## src/rtl/echo_seq_pkg.sv

```systemverilog
// Shared types and default constants for the echo frame sequencer.
// Holds the FSM state encoding and a helper that marks the enable-pulse states.
package echo_seq_pkg;

    localparam int DOUBLE_W          = 64;
    localparam int CNT_W_DEF         = 13;
    localparam int EN_PULSE_DEF      = 4;
    localparam int READY_TIMEOUT_DEF = 3000;

    typedef enum logic [2:0] {
        S_IDLE,
        S_CONV_EN,
        S_CONV_WAIT,
        S_LAG_EN,
        S_LAG_WAIT,
        S_PROC_EN,
        S_PROC_WAIT,
        S_OUTPUT
    } seq_state_t;

    function automatic logic is_en_state(input seq_state_t s);
        return (s == S_CONV_EN) || (s == S_LAG_EN) || (s == S_PROC_EN);
    endfunction

endpackage

```

## src/rtl/echo_frame_sequencer_if.sv

```systemverilog
// Bundle between the sequencer and the sampling counter / datapath stages.
// master = sequencer side, slave = counter/datapath side.
interface echo_frame_sequencer_if #(
    parameter int CNT_W = echo_seq_pkg::CNT_W_DEF
);
    logic                              run;
    logic                              adapt_mode;
    logic [CNT_W-1:0]                  sampling_cycle_counter;
    logic                              ready_conv;
    logic                              ready_lag;
    logic                              ready_adapt;
    logic                              ready_cancel;
    logic [echo_seq_pkg::DOUBLE_W-1:0] e;
    logic [echo_seq_pkg::DOUBLE_W-1:0] signal_without_echo;
    logic                              enable_conv;
    logic                              enable_lag;
    logic                              enable_adapt;
    logic                              enable_cancel;
    logic                              enable_out;
    logic [echo_seq_pkg::DOUBLE_W-1:0] double_out;
    logic                              busy;
    logic                              timeout_err;
    logic                              overrun_err;
    logic [15:0]                       frame_count;
    logic [CNT_W-1:0]                  max_latency;

    modport master (
        input  run, adapt_mode, sampling_cycle_counter,
        input  ready_conv, ready_lag, ready_adapt, ready_cancel,
        input  e, signal_without_echo,
        output enable_conv, enable_lag, enable_adapt, enable_cancel,
        output enable_out, double_out, busy, timeout_err, overrun_err,
        output frame_count, max_latency
    );

    modport slave (
        output run, adapt_mode, sampling_cycle_counter,
        output ready_conv, ready_lag, ready_adapt, ready_cancel,
        output e, signal_without_echo,
        input  enable_conv, enable_lag, enable_adapt, enable_cancel,
        input  enable_out, double_out, busy, timeout_err, overrun_err,
        input  frame_count, max_latency
    );
endinterface

```

## src/rtl/echo_frame_sequencer_stage_handshake.sv

```systemverilog
// Shared per-stage handshake: enable pulse length, stale-ready rejection and ready timeout.
// Restarted on every X_EN entry; ready only counts once it has been seen low since the pulse began.
module stage_handshake #(
    parameter int EN_PULSE      = echo_seq_pkg::EN_PULSE_DEF,
    parameter int READY_TIMEOUT = echo_seq_pkg::READY_TIMEOUT_DEF
) (
    input  logic clk_operation,
    input  logic rst,
    input  logic i_restart,
    input  logic i_in_en,
    input  logic i_in_wait,
    input  logic i_ready,
    output logic o_pulse_last,
    output logic o_qual,
    output logic o_timeout
);
    localparam int PW = $clog2(EN_PULSE + 1);
    localparam int TW = $clog2(READY_TIMEOUT + 1);

    logic [PW-1:0] r_pulse_cnt;
    logic [TW-1:0] r_wait_cnt;
    logic          r_low_seen;

    always_ff @(posedge clk_operation) begin
        if (rst || i_restart) begin
            r_pulse_cnt <= '0;
            r_wait_cnt  <= '0;
            r_low_seen  <= 1'b0;
        end else begin
            if (i_in_en)
                r_pulse_cnt <= r_pulse_cnt + PW'(1);
            if (i_in_wait && (r_wait_cnt != TW'(READY_TIMEOUT)))
                r_wait_cnt <= r_wait_cnt + TW'(1);
            if ((i_in_en || i_in_wait) && !i_ready)
                r_low_seen <= 1'b1;
        end
    end

    assign o_pulse_last = i_in_en && (r_pulse_cnt == PW'(EN_PULSE - 1));
    // The low sample is registered, so the qualifying high must come in a later cycle.
    assign o_qual       = i_in_wait && r_low_seen && i_ready;
    assign o_timeout    = i_in_wait && (r_wait_cnt == TW'(READY_TIMEOUT));

endmodule

```

## src/rtl/echo_frame_sequencer.sv

```systemverilog
// Per-sample sequencer: conv -> lag -> adapt|cancel -> output load, one frame per counter==0.
// Optional stats (frame_count, max_latency) built only with ECHO_SEQ_STATS_EN defined.
module echo_frame_sequencer
    import echo_seq_pkg::*;
#(
    parameter int CNT_W         = CNT_W_DEF,
    parameter int EN_PULSE      = EN_PULSE_DEF,
    parameter int READY_TIMEOUT = READY_TIMEOUT_DEF
) (
    input  logic                   clk_operation,
    input  logic                   rst,
    echo_frame_sequencer_if.master bus
);
    seq_state_t            r_state;
    seq_state_t            w_next;
    logic                  r_mode_q;
    logic [DOUBLE_W-1:0]   r_double_out;
    logic                  r_timeout_err;
    logic                  r_overrun_err;
    logic                  w_start_frame;
    logic                  w_in_en;
    logic                  w_in_wait;
    logic                  w_ready;
    logic                  w_restart;
    logic                  w_pulse_last;
    logic                  w_qual;
    logic                  w_timeout;
    logic                  w_timeout_hit;
    logic                  w_load_out;

    assign w_start_frame = bus.run && (bus.sampling_cycle_counter == '0);
    assign w_in_en       = is_en_state(r_state);
    assign w_in_wait     = (r_state == S_CONV_WAIT) || (r_state == S_LAG_WAIT) ||
                           (r_state == S_PROC_WAIT);
    assign w_restart     = is_en_state(w_next) && (w_next != r_state);

    always_comb begin
        w_ready = 1'b0;
        case (r_state)
            S_CONV_EN, S_CONV_WAIT: w_ready = bus.ready_conv;
            S_LAG_EN,  S_LAG_WAIT:  w_ready = bus.ready_lag;
            S_PROC_EN, S_PROC_WAIT: w_ready = r_mode_q ? bus.ready_adapt : bus.ready_cancel;
            default:                w_ready = 1'b0;
        endcase
    end

    stage_handshake #(
        .EN_PULSE      (EN_PULSE),
        .READY_TIMEOUT (READY_TIMEOUT)
    ) u_handshake (
        .clk_operation (clk_operation),
        .rst           (rst),
        .i_restart     (w_restart),
        .i_in_en       (w_in_en),
        .i_in_wait     (w_in_wait),
        .i_ready       (w_ready),
        .o_pulse_last  (w_pulse_last),
        .o_qual        (w_qual),
        .o_timeout     (w_timeout)
    );

    assign w_timeout_hit = w_in_wait && !w_qual && w_timeout;

    always_comb begin
        w_next     = r_state;
        w_load_out = 1'b0;
        case (r_state)
            S_IDLE:      if (w_start_frame) w_next = S_CONV_EN;
            S_CONV_EN:   if (w_pulse_last)  w_next = S_CONV_WAIT;
            S_CONV_WAIT: if (w_qual)        w_next = S_LAG_EN;
                         else if (w_timeout) w_next = S_IDLE;
            S_LAG_EN:    if (w_pulse_last)  w_next = S_LAG_WAIT;
            S_LAG_WAIT:  if (w_qual)        w_next = S_PROC_EN;
                         else if (w_timeout) w_next = S_IDLE;
            S_PROC_EN:   if (w_pulse_last)  w_next = S_PROC_WAIT;
            S_PROC_WAIT: if (w_qual) begin
                             w_next     = S_OUTPUT;
                             w_load_out = 1'b1;
                         end else if (w_timeout) begin
                             w_next = S_IDLE;
                         end
            S_OUTPUT:    w_next = S_IDLE;
            default:     w_next = S_IDLE;
        endcase
    end

    // double_out is loaded on entry to OUTPUT so it is already valid alongside enable_out.
    always_ff @(posedge clk_operation) begin
        if (rst) begin
            r_state       <= S_IDLE;
            r_mode_q      <= 1'b0;
            r_double_out  <= '0;
            r_timeout_err <= 1'b0;
            r_overrun_err <= 1'b0;
        end else begin
            r_state <= w_next;
            if ((r_state == S_IDLE) && w_start_frame)
                r_mode_q <= bus.adapt_mode;
            if (w_load_out)
                r_double_out <= r_mode_q ? bus.e : bus.signal_without_echo;
            if (w_timeout_hit)
                r_timeout_err <= 1'b1;
            if ((r_state != S_IDLE) && w_start_frame)
                r_overrun_err <= 1'b1;
        end
    end

    assign bus.enable_conv   = (r_state == S_CONV_EN);
    assign bus.enable_lag    = (r_state == S_LAG_EN);
    assign bus.enable_adapt  = (r_state == S_PROC_EN) && r_mode_q;
    assign bus.enable_cancel = (r_state == S_PROC_EN) && !r_mode_q;
    assign bus.enable_out    = (r_state == S_OUTPUT);
    assign bus.double_out    = r_double_out;
    assign bus.busy          = (r_state != S_IDLE);
    assign bus.timeout_err   = r_timeout_err;
    assign bus.overrun_err   = r_overrun_err;

`ifdef ECHO_SEQ_STATS_EN
    logic [15:0]      r_frame_count;
    logic [CNT_W-1:0] r_lat;
    logic [CNT_W-1:0] r_max_lat;

    // r_lat counts frame cycles inclusively: 1 in the first CONV_EN cycle.
    always_ff @(posedge clk_operation) begin
        if (rst) begin
            r_frame_count <= '0;
            r_lat         <= '0;
            r_max_lat     <= '0;
        end else begin
            if ((r_state == S_IDLE) && (w_next == S_CONV_EN))
                r_lat <= CNT_W'(1);
            else if ((r_state != S_IDLE) && (r_lat != {CNT_W{1'b1}}))
                r_lat <= r_lat + CNT_W'(1);
            if (r_state == S_OUTPUT) begin
                r_frame_count <= r_frame_count + 16'd1;
                if (r_lat > r_max_lat)
                    r_max_lat <= r_lat;
            end
        end
    end

    assign bus.frame_count = r_frame_count;
    assign bus.max_latency = r_max_lat;
`else
    assign bus.frame_count = '0;
    assign bus.max_latency = '0;
`endif

endmodule

```

## src/flat_wrapper.sv

```systemverilog
// flat-port wrapper written by rule: the top's interface ports become plain ports
module echo_frame_sequencer_flat import echo_seq_pkg::*;
#(
    parameter int CNT_W         = CNT_W_DEF,
    parameter int EN_PULSE      = EN_PULSE_DEF,
    parameter int READY_TIMEOUT = READY_TIMEOUT_DEF
)
  (clk_operation, rst, bus_run, bus_adapt_mode, bus_sampling_cycle_counter, bus_ready_conv, bus_ready_lag, bus_ready_adapt, bus_ready_cancel, bus_e, bus_signal_without_echo, bus_enable_conv, bus_enable_lag, bus_enable_adapt, bus_enable_cancel, bus_enable_out, bus_double_out, bus_busy, bus_timeout_err, bus_overrun_err, bus_frame_count, bus_max_latency);
  echo_frame_sequencer_if #(.CNT_W(CNT_W)) bus_i ();
  input  logic clk_operation;
  input  logic rst;
  input wire logic [$bits(bus_i.run)-1:0] bus_run;
  input wire logic [$bits(bus_i.adapt_mode)-1:0] bus_adapt_mode;
  input wire logic [$bits(bus_i.sampling_cycle_counter)-1:0] bus_sampling_cycle_counter;
  input wire logic [$bits(bus_i.ready_conv)-1:0] bus_ready_conv;
  input wire logic [$bits(bus_i.ready_lag)-1:0] bus_ready_lag;
  input wire logic [$bits(bus_i.ready_adapt)-1:0] bus_ready_adapt;
  input wire logic [$bits(bus_i.ready_cancel)-1:0] bus_ready_cancel;
  input wire logic [$bits(bus_i.e)-1:0] bus_e;
  input wire logic [$bits(bus_i.signal_without_echo)-1:0] bus_signal_without_echo;
  output wire logic [$bits(bus_i.enable_conv)-1:0] bus_enable_conv;
  output wire logic [$bits(bus_i.enable_lag)-1:0] bus_enable_lag;
  output wire logic [$bits(bus_i.enable_adapt)-1:0] bus_enable_adapt;
  output wire logic [$bits(bus_i.enable_cancel)-1:0] bus_enable_cancel;
  output wire logic [$bits(bus_i.enable_out)-1:0] bus_enable_out;
  output wire logic [$bits(bus_i.double_out)-1:0] bus_double_out;
  output wire logic [$bits(bus_i.busy)-1:0] bus_busy;
  output wire logic [$bits(bus_i.timeout_err)-1:0] bus_timeout_err;
  output wire logic [$bits(bus_i.overrun_err)-1:0] bus_overrun_err;
  output wire logic [$bits(bus_i.frame_count)-1:0] bus_frame_count;
  output wire logic [$bits(bus_i.max_latency)-1:0] bus_max_latency;
  assign bus_i.run = bus_run;
  assign bus_i.adapt_mode = bus_adapt_mode;
  assign bus_i.sampling_cycle_counter = bus_sampling_cycle_counter;
  assign bus_i.ready_conv = bus_ready_conv;
  assign bus_i.ready_lag = bus_ready_lag;
  assign bus_i.ready_adapt = bus_ready_adapt;
  assign bus_i.ready_cancel = bus_ready_cancel;
  assign bus_i.e = bus_e;
  assign bus_i.signal_without_echo = bus_signal_without_echo;
  assign bus_enable_conv = bus_i.enable_conv;
  assign bus_enable_lag = bus_i.enable_lag;
  assign bus_enable_adapt = bus_i.enable_adapt;
  assign bus_enable_cancel = bus_i.enable_cancel;
  assign bus_enable_out = bus_i.enable_out;
  assign bus_double_out = bus_i.double_out;
  assign bus_busy = bus_i.busy;
  assign bus_timeout_err = bus_i.timeout_err;
  assign bus_overrun_err = bus_i.overrun_err;
  assign bus_frame_count = bus_i.frame_count;
  assign bus_max_latency = bus_i.max_latency;
  echo_frame_sequencer #(.CNT_W(CNT_W), .EN_PULSE(EN_PULSE), .READY_TIMEOUT(READY_TIMEOUT)) u_core (.clk_operation(clk_operation), .rst(rst), .bus(bus_i));
endmodule
```

## config.mk

```make
export PLATFORM = ihp-sg13g2
export DESIGN_NAME = echo_frame_sequencer_flat
export DESIGN_NICKNAME = d
export VERILOG_FILES = /design/src/rtl/echo_seq_pkg.sv /design/src/rtl/echo_frame_sequencer_if.sv /design/src/rtl/echo_frame_sequencer_stage_handshake.sv /design/src/rtl/echo_frame_sequencer.sv /design/src/flat_wrapper.sv
export SDC_FILE = /design/constraint.sdc
export NUM_CORES = 1
export LEC_CHECK = 0
export ABC_CLOCK_PERIOD_IN_PS = 3100
export BUFFER_PORTS_ARGS = -buffer_cell sg13g2_buf_2
export CORE_ASPECT_RATIO = 0.75
export CORE_UTILIZATION = 35
export DETAILED_ROUTE_END_ITERATION = 16
export PLACE_DENSITY = 0.7
export SLEW_MARGIN = 10
export SYNTH_ARGS = -nofsm -noshare
export SYNTH_HDL_FRONTEND = slang
export SYNTH_HIERARCHICAL = 1
export SYNTH_SLANG_ARGS = --single-unit
```

## constraint.sdc

```tcl
create_clock -name clk_operation -period 3.1 [get_ports clk_operation]
set_clock_uncertainty 0.2 [all_clocks]
set_input_delay 0.465 -clock clk_operation [delete_from_list [all_inputs] [get_ports clk_operation]]
set_output_delay 0.465 -clock clk_operation [all_outputs]
set_load 0.05 [all_outputs]
```

* Yosys cells after proc, flatten, opt, wreduce, memory -nomap -nowiden
Index checks and enable logic that the tools add are counted.
** Operators by class
- Add/subtract/negate cells :: 2
- Equal/unequal tests :: 14
- Muxes and demuxes :: 14
- Reduce and logical (&&, ||, !) cells :: 31
** Operator list (number)
- 64-bit 2-to-1 mux :: 1
- 3-bit 2-to-1 mux :: 8
- 3-bit one-hot mux with 8 select lines :: 1
- 3-bit == test, second input constant :: 5
- 1-bit logical AND :: 14
- 13-bit zero test :: 1
- 12-bit by 1-bit adder with 12-bit output, second input constant :: 1
- 12-bit == test, second input constant :: 1
- 3-bit by 2-bit == test with 1-bit output, second input constant :: 4
- 12-bit inequality test, second input constant :: 1
- 1-bit logical OR :: 8
- 3-bit by 1-bit == test with 1-bit output, second input constant :: 2
- 2-bit OR reduction :: 3
- 3-bit by 1-bit adder with 3-bit output, second input constant :: 1
- 1-bit zero test :: 3
- 3-bit zero test :: 1
- 1-bit 2-to-1 mux :: 3
- 3-bit inequality test :: 1
- 1-bit one-hot mux with 3 select lines :: 1
- 3-bit nonzero test :: 1
** Word-level totals
- Register bits :: 86
- Input port bits :: 149
- Output and inout port bits :: 101
- Logic and storage cells :: 69

* Logic depth before layout (Yosys ltp)
Gate-level depths: netlist of the first run.
- Word-level depth :: 12
- Depth in mapped cells :: 14
- Gate-level depth less buffers :: 12

* By module
The synthesis of the first run kept the hierarchy.
** By module, submodules not included
- echo_frame_sequencer :: times used 1, cells each 449, area an instance 7277.4 sq um, sequential area each 3429.2 sq um
- stage_handshake :: times used 1, cells each 87, area an instance 1493.3 sq um, sequential area each 783.8 sq um

* Least setup slack after synthesis of the first run
OpenSTA, ideal clock, no wires.
- Kind :: reg-to-reg
- Start :: register u_core.r_state[0]
- End :: register u_core.u_handshake.r_pulse_cnt[0]
- Setup time :: 124 ps
- Arrival :: 1882 ps
- Required time :: 2776 ps
- Setup slack :: 894 ps
- Stages on the path, launching flop included :: 14
- Path buffers :: 3
- Clock period less this slack :: 2206 ps
- Cells stage by stage :: dfrbpq_1 > buf_1 > nand2_1 > nor2_1 > o21ai_1 > o21ai_1 > and3_1 > nor2b_1 > a22oi_1 > a22oi_1 > or2_1 > buf_1 > buf_1 > nor2_1
** On the way
- Elaborated cells on any way between the ends :: 37
- Classes of those cells :: 11 x eq/ne; 10 x mux; 16 x reduce/logical
** RTL lines
- from (decl) :: line echo_frame_sequencer.sv:14 : seq_state_t r_state;
- from (signal assigned) :: line echo_frame_sequencer.sv:96 : r_state <= w_next;
- 3-bit by 2-bit == test with 1-bit output *
- via bus_enable_lag :: line flat_wrapper.sv:22 : output wire logic [$bits(bus_i.enable_lag)-1:0] bus_enable_lag;
- 2-bit OR reduction * :: line echo_frame_sequencer.sv:39 : case (r_state)
- 1-bit one-hot mux with 3 select lines * :: line echo_frame_sequencer.sv:39
- via u_core.w_ready :: line echo_frame_sequencer.sv:23 : logic w_ready;
- 1-bit logical AND * :: line echo_frame_sequencer_stage_handshake.sv:41 : assign o_qual = i_in_wait && r_low_seen && i_ready;
- via u_core.w_qual :: line echo_frame_sequencer.sv:26 : logic w_qual;
- 3-bit 2-to-1 mux, on equally long branches :: line echo_frame_sequencer.sv:76, echo_frame_sequencer.sv:70, echo_frame_sequencer.sv:73
- 3-bit one-hot mux with 8 select lines * :: line echo_frame_sequencer.sv:67 : case (r_state)
- 3-bit by 1-bit == test with 1-bit output or 3-bit by 2-bit == test with 1-bit output (tied branches) :: line echo_seq_pkg.sv:22 : return (s == S_CONV_EN) || (s == S_LAG_EN) || (s == S_PROC_EN);
- 1-bit logical OR (2 in a row) :: line echo_seq_pkg.sv:22
- 1-bit logical AND * :: line echo_frame_sequencer.sv:35 : assign w_restart = is_en_state(w_next) && (w_next != r_state);
- via u_core.w_restart :: line echo_frame_sequencer.sv:24 : logic w_restart;
- 1-bit logical OR * :: line echo_frame_sequencer_stage_handshake.sv:25 : if (rst || i_restart) begin
- to (signal assigned) :: line echo_frame_sequencer_stage_handshake.sv:31 : r_pulse_cnt <= r_pulse_cnt + PW'(1);
- to (decl) :: line echo_frame_sequencer_stage_handshake.sv:20 : logic [PW-1:0] r_pulse_cnt;
The timed path passes the listed nets; every way through them passes the cells marked *.
A chain may end at the register's enable or synchronous reset.

* Worst setup path in the final report of the first run
- Start :: register u_core.r_state[2]
- End :: register u_core.r_double_out[30], in the netlist u_core/bus.double_out[30]
** On the way
- Elaborated cells on any way between the ends :: 16
- Classes of those cells :: 6 x eq/ne; 3 x mux; 7 x reduce/logical
** RTL lines
- 3-bit == test (tied with other cells) :: line echo_frame_sequencer.sv:39
- 2-bit OR reduction :: line echo_frame_sequencer.sv:39
- 1-bit one-hot mux with 3 select lines * :: line echo_frame_sequencer.sv:39
- via u_core.w_ready :: line echo_frame_sequencer.sv:23
- 1-bit logical AND * :: line echo_frame_sequencer_stage_handshake.sv:41
- via u_core.w_qual :: line echo_frame_sequencer.sv:26
- 1-bit 2-to-1 mux * :: line echo_frame_sequencer.sv:76 : S_PROC_WAIT: if (w_qual) begin
- 1-bit 2-to-1 mux * :: line echo_frame_sequencer.sv:67
- to (signal assigned) :: line echo_frame_sequencer.sv:100 : r_double_out <= r_mode_q ? bus.e : bus.signal_without_echo;
- to (decl) :: line echo_frame_sequencer.sv:17 : logic [DOUBLE_W-1:0] r_double_out;
Marked as above.

==> impl_metrics.py, run 1 <==
metrics = {
    "pwr": {
        "ir_drop_v": 0.00295,
        "power.density_mw_per_mm2": 230,
        "p_leak_nw": 814,
        "p_total_mw": 2.79,
    },
    "worst_setup_path": {
        "crit_fanout": 7,
        "cp_slowest_cell": "dfrbpq_1",
        "path_buf_inv": 5,
        "crit_chain": "buf_1 -> inv_1 -> nor3_1 -> o21ai_1 -> o21ai_1 -> and3_1 -> nor2b_1 -> nor2b_1 -> buf_1 -> buf_1 -> buf_1 -> nor2_1 -> nor3_1",
        "crit_family": "buffers and inverters",
        "crit_arrival_ps": 2290,
        "worstSetupEndpointType": "flip-flop",
        "regToRegSetupSlack_ps": 760,
        "crit_type": "reg -> reg",
        "crit_top_cell": "buf_1",
        "critPathRequiredTime_ps": 3050,
        "critPathMaxStageDelay_ps": 210,
        "cp-start-kind": "flip-flop",
    },
    "run_status": {
        "violations": "fanout limit",
        "status": "complete, but fails checks",
    },
    "finish": {
        "final_util": 0.504,
        "drive_gt1_frac": 0.279,
        "antennaDiodeCount": 0,
        "area_growth_syn_to_layout_pct": 38.6,
        "nets": 1024,
        "stdcell_area_mm2": 0.0122,
    },
    "clock_network": {
        "clk_pin_slew_ps": 30,
        "cts_hold_buf": 0,
        "clockRootBuffer": "buf_8",
        "cts_buffers": 17,
        "cts.sinks": 86,
        "cts_setup_buffers": 0,
        "cts_resized": 0,
        "tritoncts": "done",
        "htree_levels": 4,
        "worstSkewPairLatency_ps": 290,
        "clockBufferDepth": 2,
    },
    "floorplanning": {
        "tap_cells": 0,
        "die_y_um": 172,
        "ioPinCount": 250,
        "die_area_mm2": 0.0375,
        "die_w_um": 218,
        "core_mm2": 0.0241,
        "num_rows": 35,
        "start_util": 0.363,
    },
    "detailed_routing": {
        "wl_metal2_um": 11100,
        "ant_nets": 0,
        "via_per_inst": 4.92,
        "first_pass_iters": 4,
        "drc": 0,
        "wl_per_cell_um": 24.8,
        "wl_metal3_um": 10500,
        "vias": 4340,
        "metal4_length_um": 235,
        "wirelength_um": 21900,
        "first_iter_violations": 179,
    },
    "sta": {
        "setup_violations": 0,
        "drv_slew": 0,
        "finalCritPeriodShare": 0.754,
        "hold_viol_final": 0,
        "fin_ws_ps": 761,
        "worstMarginPinSlew_ps": 402,
        "min_period_ps": 2340,
        "setup-tns-final_ps": 0,
        "drv_fanout": 1,
        "max_slew_margin": 0.840,
        "max_freq_ghz": 0.428,
        "rsz0062_at_grt": "false",
    },
    "yosys": {
        "ys_seq_elements": 86,
        "yosysWarnings": 5,
        "synth_cell_type_count": 33,
        "syn_inst": 536,
        "synthesis.area_mm2": 0.00877,
        "synth_seq_area_share": 0.480,
        "syn_area_per_cell_um2": 16.4,
    },
    "global_routing": {
        "antenna_found_initial": 0,
        "grtUsageTotal": 0.0754,
        "grt_pass1_vias": 4782,
        "grt_pass1_wl_um": 31900,
        "grt_max_degree": 17,
        "grt-ovfl-total": 0,
    },
    "place": {
        "dp_hpwl_um": 18500,
        "dp_slack_ps": 758,
        "port_buffers": 220,
        "gp_congestion": 0.605,
        "placed_area_mm2": 0.0113,
    },
    "run": {
        "maxCapViolCount": 0,
    },
    "min_path": {
        "hold_class": "reg -> reg",
    },
}
worst min-delay path: stages (launching register included):
cell	delay, ps
dfrbpq_1	180
a21oi_1	50
nor2_1	30
sequential cells by signal, indices dropped and copies added, names as in the netlist:
signal / count
u_core/bus.double_out: 64
u_core/u_handshake/r_wait_cnt: 12
u_core/r_state: 3
u_core/u_handshake/r_pulse_cnt: 3
u_core/bus.overrun_err: 1
u_core/bus.timeout_err: 1
u_core/r_mode_q: 1
u_core/u_handshake/r_low_seen: 1
path summary, 6_finish.rpt:
kind	startpoint	to	cells past startpoint
min	u_core/bus.timeout_err	u_core/bus.timeout_err	2
max	u_core/r_state[2]	u_core/bus.double_out[30]	13
min reg2reg	u_core/bus.timeout_err	u_core/bus.timeout_err	2
max reg2reg	u_core/r_state[2]	u_core/bus.double_out[30]	13
power breakdown:
group          internal, mW  switching, mW  total, mW
Combinational        0.0693         0.0835      0.153
Sequential             1.50     0.00000323       1.50
Clock                 0.781          0.356       1.14
placed cells by master, fill, tap and decap left out, drive strengths merged, types with 11 or more instances in the layout:
cell type,synthesis,routed
tielo,1,29
nor2,151,151
o21ai,11,11
buf,65,290
inv,11,21
tiehi,2,86
mux2,71,71
nor3,70,70
dfrbpq,86,86
a21oi,11,11
per-layer routing:
metal / GRT usage / part of all wire / vias to the layer above
Metal3: 0.135 / 0.48 / 28
Metal1: - / - / 2402
Metal5: 0 / 0 / -
Metal2: 0.169 / 0.51 / 1910
Metal4: 0.00110 / 0.011 / 0
logic make-up after synthesis:
kind of cell / after synthesis / share of synthesized area
and+or+nand+nor: 268 / 0.255
DFF: 86 / 0.480
buffers and inverters: 76 / 0.0776
muxes: 71 / 0.147
AOI/OAI and AO/OA: 25 / 0.0265
xor gates and xnor gates: 7 / 0.0116
other: 3 / 0.00248
area by class of cell:
type,count,area [um2]
Clock buffer,17,749
Clock inverter,10,54.4
Fill cell,1419,12000
Inverter,11,61.7
Multi-Input combinational cell,371,3860
Sequential cell,86,4210
Tie cell,115,835
Timing Repair Buffer,273,2380
per-stage QoR:
| step | std cells | hold WS (ps) |
|---|---|---|
| after CTS | 883 | 92.6 |
| after global routing | 883 | 106 |
| after global placement | 856 | 81.6 |
| final | 883 | 91.2 |
| after floorplan | 648 | 68.5 |
| after detailed placement | 856 | 84.4 |
synthesized netlist by cell type:
master | number | area, um2
nor2_1 | 150 | 1090
nand4_1 | 4 | 43.5
tiehi | 2 | 14.5
nand2_1 | 7 | 50.8
buf_8 | 6 | 142
mux2_1 | 71 | 1290
a22oi_1 | 3 | 32.5
inv_2 | 1 | 7.26
nand3_1 | 6 | 54.4
or4_1 | 2 | 29.0
nor3_1 | 68 | 617
nor3_2 | 2 | 32.7
nor4_1 | 3 | 32.7
nand2b_2 | 1 | 14.5
dfrbpq_1 | 86 | 4210
and2_1 | 5 | 45.4
or4_2 | 1 | 16.3
nor2b_1 | 6 | 54.4
or2_1 | 2 | 18.1
nor2_2 | 1 | 10.9
tielo | 1 | 7.26
and3_1 | 2 | 25.4
nand2b_1 | 3 | 27.2
buf_4 | 4 | 58.1
nor4_2 | 1 | 21.8
xnor2_1 | 3 | 43.5
inv_1 | 10 | 54.4
buf_1 | 44 | 319
buf_2 | 11 | 99.8
or3_1 | 4 | 50.8
a21oi_1 | 11 | 99.8
o21ai_1 | 11 | 99.8
xor2_1 | 4 | 58.1
(Power assumes the default switching activity.)
==> run 2, diff against run 1 <==
--- a/config.mk
+++ b/config.mk
@@ -5,12 +5,13 @@
 export SDC_FILE = /design/constraint.sdc
 export NUM_CORES = 1
 export LEC_CHECK = 0
-export ABC_CLOCK_PERIOD_IN_PS = 3100
+export ABC_AREA = 1
+export ABC_CLOCK_PERIOD_IN_PS = 2400
 export BUFFER_PORTS_ARGS = -buffer_cell sg13g2_buf_2
 export CORE_ASPECT_RATIO = 0.75
 export CORE_UTILIZATION = 35
 export DETAILED_ROUTE_END_ITERATION = 16
-export PLACE_DENSITY = 0.7
+export PLACE_DENSITY = 0.69
 export SLEW_MARGIN = 10
 export SYNTH_ARGS = -nofsm -noshare
 export SYNTH_HDL_FRONTEND = slang
==> constraint.sdc (replaced) <==
create_clock -name clk_operation -period 2.4 [get_ports clk_operation]
set_clock_uncertainty 0.2 [all_clocks]
set_input_delay 0.36 -clock clk_operation [delete_from_list [all_inputs] [get_ports clk_operation]]
set_output_delay 0.36 -clock clk_operation [all_outputs]
set_load 0.05 [all_outputs]
==> impl_metrics.py, run 2 <==
metrics = {
    "pwr": {
        "power.density_mw_per_mm2": 292,
        "p_leak_nw": 940,
        "intPower_mw": 3.04,
        "seq_power_share": 0.534,
        "clockPowerShare": 0.407,
        "combPwrFrac": 0.059,
        "power_switching_uw": 592,
        "switching_share": 0.163,
        "ir_drop_v": 0.00366,
    },
    "place": {
        "gp_congestion": 0.592,
        "dp_hpwl_um": 18900,
        "placed_area_mm2": 0.0116,
        "port_buffers": 220,
    },
    "finish": {
        "drive_gt1_frac": 0.333,
        "antennaDiodeCount": 0,
        "layout_commonest_cell": "buf_2",
        "largest_register_ffs": 64,
        "final_cell_mix": "buf_2 (226), tiehi (86), dfrbpq_1 (85)",
        "final_util": 0.473,
        "stdcell_area_mm2": 0.0124,
        "nets": 1087,
        "area_growth_syn_to_layout_pct": 33.3,
    },
    "detailed_routing": {
        "first_iter_violations": 182,
        "wl_metal2_um": 11200,
        "via_per_inst": 5.01,
        "vias": 4736,
        "metal4_length_um": 119,
        "wirelength_um": 22300,
        "drc": 0,
        "wl_metal3_um": 11000,
        "first_pass_iters": 4,
        "ant_nets": 0,
        "wl_per_cell_um": 23.6,
    },
    "worst_setup_path": {
        "cp-start-kind": "flip-flop",
        "critPathRequiredTime_ps": 2370,
        "worstSetupEndpointType": "flip-flop",
        "crit_type": "reg -> reg",
        "crit_arrival_ps": 2160,
        "crit_fanout": 8,
    },
    "sta": {
        "max_freq_ghz": 0.458,
        "drv_fanout": 1,
        "worstMarginPinSlew_ps": 253,
        "rsz0062_at_grt": "false",
        "min_period_ps": 2190,
        "drv_slew": 0,
        "hold-worst-slack_ps": 44.3,
        "max_slew_margin": 0.899,
        "hold_viol_final": 0,
        "finalCritPeriodShare": 0.911,
        "setup_violations": 0,
        "setup-tns-final_ps": 0,
    },
    "clock_network": {
        "cts_buffers": 17,
        "cts_setup_buffers": 0,
        "tritoncts": "done",
        "htree_levels": 4,
        "clockRootBuffer": "buf_8",
        "worstSkewPairLatency_ps": 290,
        "cts_hold_buf": 0,
        "clockBufferDepth": 2,
        "cts.sinks": 86,
        "clk_pin_slew_ps": 30,
    },
    "floorplanning": {
        "die_area_mm2": 0.0395,
        "ioPinCount": 250,
        "num_rows": 37,
        "die_y_um": 176,
        "die_w_um": 224,
        "start_util": 0.355,
        "core_mm2": 0.0263,
        "tap_cells": 0,
    },
    "yosys": {
        "synthesis.area_mm2": 0.00934,
        "synth_top_cell_by_area": "dfrbpq_1",
        "netlist.area_leader.share": 0.451,
        "yosysMostFrequentCell": "dfrbpq_1",
        "synth_seq_area_share": 0.451,
        "synth_area_leaders": "dfrbpq_1 (45%), a21oi_2 (8.9%), a21oi_1 (8.1%)",
        "ys.flop_type": "dfrbpq_1",
        "ys_seq_elements": 86,
        "yosysWarnings": 5,
        "syn_inst": 593,
        "yosys-top-cells-count": "dfrbpq_1 (86), a21oi_1 (83), o21ai_1 (72)",
        "syn_area_per_cell_um2": 15.7,
        "synth_cell_type_count": 32,
    },
    "run_status": {
        "status": "complete, but fails checks",
        "violations": "fanout limit",
    },
    "global_routing": {
        "grt-ovfl-total": 0,
        "grt_pass1_wl_um": 33500,
        "antenna_found_initial": 0,
        "grtUsageTotal": 0.0742,
        "grt_pass1_vias": 5075,
        "grt_max_degree": 17,
    },
    "run": {
        "maxCapViolCount": 0,
    },
    "min_path": {
        "hold_class": "in -> reg",
    },
}
[run 2: timing repair]
action / 4_1_cts / 5_1_grt
setup endpoints to repair: 0 / 16
resized for setup: 0 / 4
hold endpoints to repair: 0 / 0
[run 2: final timing paths]
| check | from | endpoint | slack [ps] | depth (start not counted) |
|---|---|---|---|---|
| max reg2reg | u_core/r_state[0] | u_core/bus.double_out[5] | 210 | 14 |
| min | rst | u_core/bus.overrun_err | 40 | 2 |
| min reg2reg | u_core/u_handshake/r_low_seen | u_core/u_handshake/r_low_seen | 90 | 2 |
| max | u_core/r_state[0] | u_core/bus.double_out[5] | 210 | 14 |
[run 2: cell type report]
class | count | area (um2)
tie | 115 | 835
fill | 1609 | 13900
multi-input combinational | 407 | 3930
clock buffer | 17 | 749
sequential | 86 | 4210
clock inverter | 10 | 54.4
inverter | 29 | 178
timing repair buffer | 282 | 2480
[run 2: logic make-up after synthesis]
kind of cell,Yosys count,synth area share
AO/OA/AOI/OAI,213,0.241
AND/OR/NAND/NOR,190,0.174
buffers and inverters,97,0.125
flip-flops,86,0.451
XOR/XNOR,3,0.00466
other,3,0.00233
multiplexers,1,0.00194
[run 2: metrics by stage]
stage                     power (mW)  std cells  setup WS (ps)
after CTS                       3.67        946            104
after global routing            3.74        946           35.5
after floorplan                 2.08        705            169
after global placement          2.16        919            208
after detailed placement        2.17        919            120
final                           3.63        946            214
[run 2: layer usage]
metal | vias up | global-route usage | share of wire
Metal1 | 2616 | - | -
Metal2 | 2098 | 0.164 | 0.50
Metal3 | 22 | 0.135 | 0.49
Metal4 | 0 | 0 | 0.0053
Metal5 | - | 0 | 0
[run 2: power groups by stage]
stage          clock network, mW  registers [mW]  logic [mW]
2_1_floorplan                  0            1.96       0.126
3_3_place_gp                   0            1.96       0.206
3_5_place_dp                   0            1.96       0.208
4_1_cts                     1.52            1.94       0.209
5_1_grt                     1.57            1.94       0.232
6_report                    1.48            1.94       0.214
[run 2: worst max-delay path, cell delays in order (launching register included)]
cell,delay (ps)
dfrbpq_2,230
buf_1,130
nand2_1,100
nor2_1,130
o21ai_1,90
nand3_1,60
and3_1,170
a21oi_1,70
nor2b_2,60
buf_2,150
buf_8,110
buf_1,170
buf_2,200
o21ai_1,90
a21oi_2,70
==> run 3, diff against run 2 <==
--- a/config.mk
+++ b/config.mk
@@ -5,13 +5,12 @@
 export SDC_FILE = /design/constraint.sdc
 export NUM_CORES = 1
 export LEC_CHECK = 0
-export ABC_AREA = 1
-export ABC_CLOCK_PERIOD_IN_PS = 2400
+export ABC_CLOCK_PERIOD_IN_PS = 2300
 export BUFFER_PORTS_ARGS = -buffer_cell sg13g2_buf_2
 export CORE_ASPECT_RATIO = 0.75
 export CORE_UTILIZATION = 35
 export DETAILED_ROUTE_END_ITERATION = 16
-export PLACE_DENSITY = 0.69
+export PLACE_DENSITY = 0.7
 export SLEW_MARGIN = 10
 export SYNTH_ARGS = -nofsm -noshare
 export SYNTH_HDL_FRONTEND = slang
==> constraint.sdc (replaced) <==
create_clock -name clk_operation -period 2.3 [get_ports clk_operation]
set_clock_uncertainty 0.2 [all_clocks]
set_input_delay 0.345 -clock clk_operation [delete_from_list [all_inputs] [get_ports clk_operation]]
set_output_delay 0.345 -clock clk_operation [all_outputs]
set_load 0.05 [all_outputs]
==> impl_metrics.py, run 3 (same netlist as run 1, synthesis figures left out) <==
metrics = {
    "global_routing": {
        "grt_max_degree": 17,
        "grt-ovfl-total": 0,
        "grt_pass1_wl_um": 32400,
        "grtUsageTotal": 0.0764,
        "antenna_found_initial": 0,
        "grt_pass1_vias": 4859,
    },
    "detailed_routing": {
        "metal4_length_um": 111,
        "wl_per_cell_um": 24.8,
        "ant_nets": 0,
        "wirelength_um": 22000,
        "drc": 0,
        "wl_metal3_um": 10700,
        "first_pass_iters": 4,
        "vias": 4412,
        "via_per_inst": 4.97,
        "first_iter_violations": 170,
        "wl_metal2_um": 11200,
    },
    "pwr": {
        "p_leak_nw": 814,
        "ir_drop_v": 0.0102,
        "p_total_mw": 3.77,
        "power.density_mw_per_mm2": 309,
    },
    "sta": {
        "max_freq_ghz": 0.486,
        "min_period_ps": 2060,
        "drv_fanout": 1,
        "finalCritPeriodShare": 0.894,
        "worstMarginPinSlew_ps": 309,
        "hold_viol_final": 0,
        "max_slew_margin": 0.877,
        "drv_slew": 0,
        "setup-tns-final_ps": 0,
        "rsz0062_at_grt": "false",
        "setup_violations": 0,
    },
    "clock_network": {
        "cts.sinks": 86,
        "tritoncts": "done",
        "cts_buffers": 17,
        "cts_setup_buffers": 0,
        "cts_hold_buf": 0,
        "clk_pin_slew_ps": 30,
        "htree_levels": 4,
        "clockBufferDepth": 2,
        "worstSkewPairLatency_ps": 290,
        "clockRootBuffer": "buf_8",
    },
    "floorplanning": {
        "num_rows": 35,
        "die_w_um": 218,
        "start_util": 0.363,
        "die_area_mm2": 0.0375,
        "die_y_um": 172,
        "tap_cells": 0,
        "ioPinCount": 250,
        "core_mm2": 0.0241,
    },
    "run_status": {
        "status": "complete, but fails checks",
        "violations": "fanout limit",
    },
    "min_path": {
        "hold_class": "in -> reg",
    },
    "finish": {
        "layout_commonest_cell": "buf_2",
        "final_util": 0.506,
        "largest_register_ffs": 64,
        "drive_gt1_frac": 0.280,
        "nets": 1028,
        "final_cell_mix": "buf_2 (223), nor2_1 (150), dfrbpq_1 (86), tiehi (86), mux2_1 (71)",
        "antennaDiodeCount": 0,
        "stdcell_count": 887,
        "area_growth_syn_to_layout_pct": 39.1,
    },
    "worst_setup_path": {
        "worstSetupEndpointType": "flip-flop",
        "cp-start-kind": "flip-flop",
        "crit_fanout": 8,
        "critPathRequiredTime_ps": 2250,
        "crit_type": "reg -> reg",
        "crit_arrival_ps": 2010,
    },
    "place": {
        "dp_hpwl_um": 18300,
        "dp_cells": 860,
        "port_buffers": 220,
        "gp_congestion": 0.598,
    },
    "run": {
        "maxCapViolCount": 0,
    },
}
run 3: cell count changes in the layout (fill, tap and decap cells not counted), moves of 30 or more:
cell,delta
nor2_1,+109
a21oi_1,-72
mux2_1,+70
nor2b_1,-62
o21ai_1,-61
a21oi_2,-57
nor3_1,+54
nand2_1,-30
run 3: path summary, 6_finish.rpt:
kind | slack (ps) | depth (start not counted) | start | end
max | 240 | 12 | u_core/r_state[1] | u_core/bus.double_out[57]
min | 20 | 2 | rst | u_core/bus.double_out[14]
min reg2reg | 100 | 2 | u_core/bus.timeout_err | u_core/bus.timeout_err
max reg2reg | 240 | 12 | u_core/r_state[1] | u_core/bus.double_out[57]
run 3: cell type report:
type / count / area (um2)
clock buffers: 17 / 749
clock inverters: 10 / 54.4
fillers: 1407 / 11900
inverters: 11 / 61.7
multi-input cells: 371 / 3860
flip-flops and latches: 86 / 4210
tie cells: 115 / 835
repair buffers: 277 / 2430
run 3: where the power goes:
part,internal [mW],switching (mW)
Clock,1.05,0.486
Combinational,0.0940,0.114
Sequential,2.02,0.00000485
Total,3.17,0.601
run 3: routing by layer:
layer | track usage | part of all wire | vias to the layer above
Metal5 | 0 | 0 | -
Metal4 | 0 | 0.0051 | 0
Metal3 | 0.141 | 0.49 | 23
Metal2 | 0.167 | 0.51 | 1978
Metal1 | - | - | 2411
run 3: timing repair:
item | in CTS | in global routing
endpoints found under the hold margin | 0 | 0
endpoints found under the setup margin | 0 | 2
resized for setup | 0 | 1
run 3: through the flow:
stage	area, um2	hold WS, ps	setup WS, ps
2_1_floorplan	9580	68.5	93.9
3_3_place_gp	11400	77.6	251
3_5_place_dp	11400	92.8	205
4_1_cts	12200	5.80	253
5_1_grt	12200	6.42	28.5
6_report	12200	19.5	244
run 3: critical path, cell delays in order (launching register included):
cell and delay (ps):
dfrbpq_1 240, buf_1 130, nor2b_1 130, nor2_1 50, o21ai_1 130, and3_1 180, nor2b_1 120, nor2b_1 150
buf_8 110, buf_1 100, buf_1 180, nor2_1 60, nor3_1 130
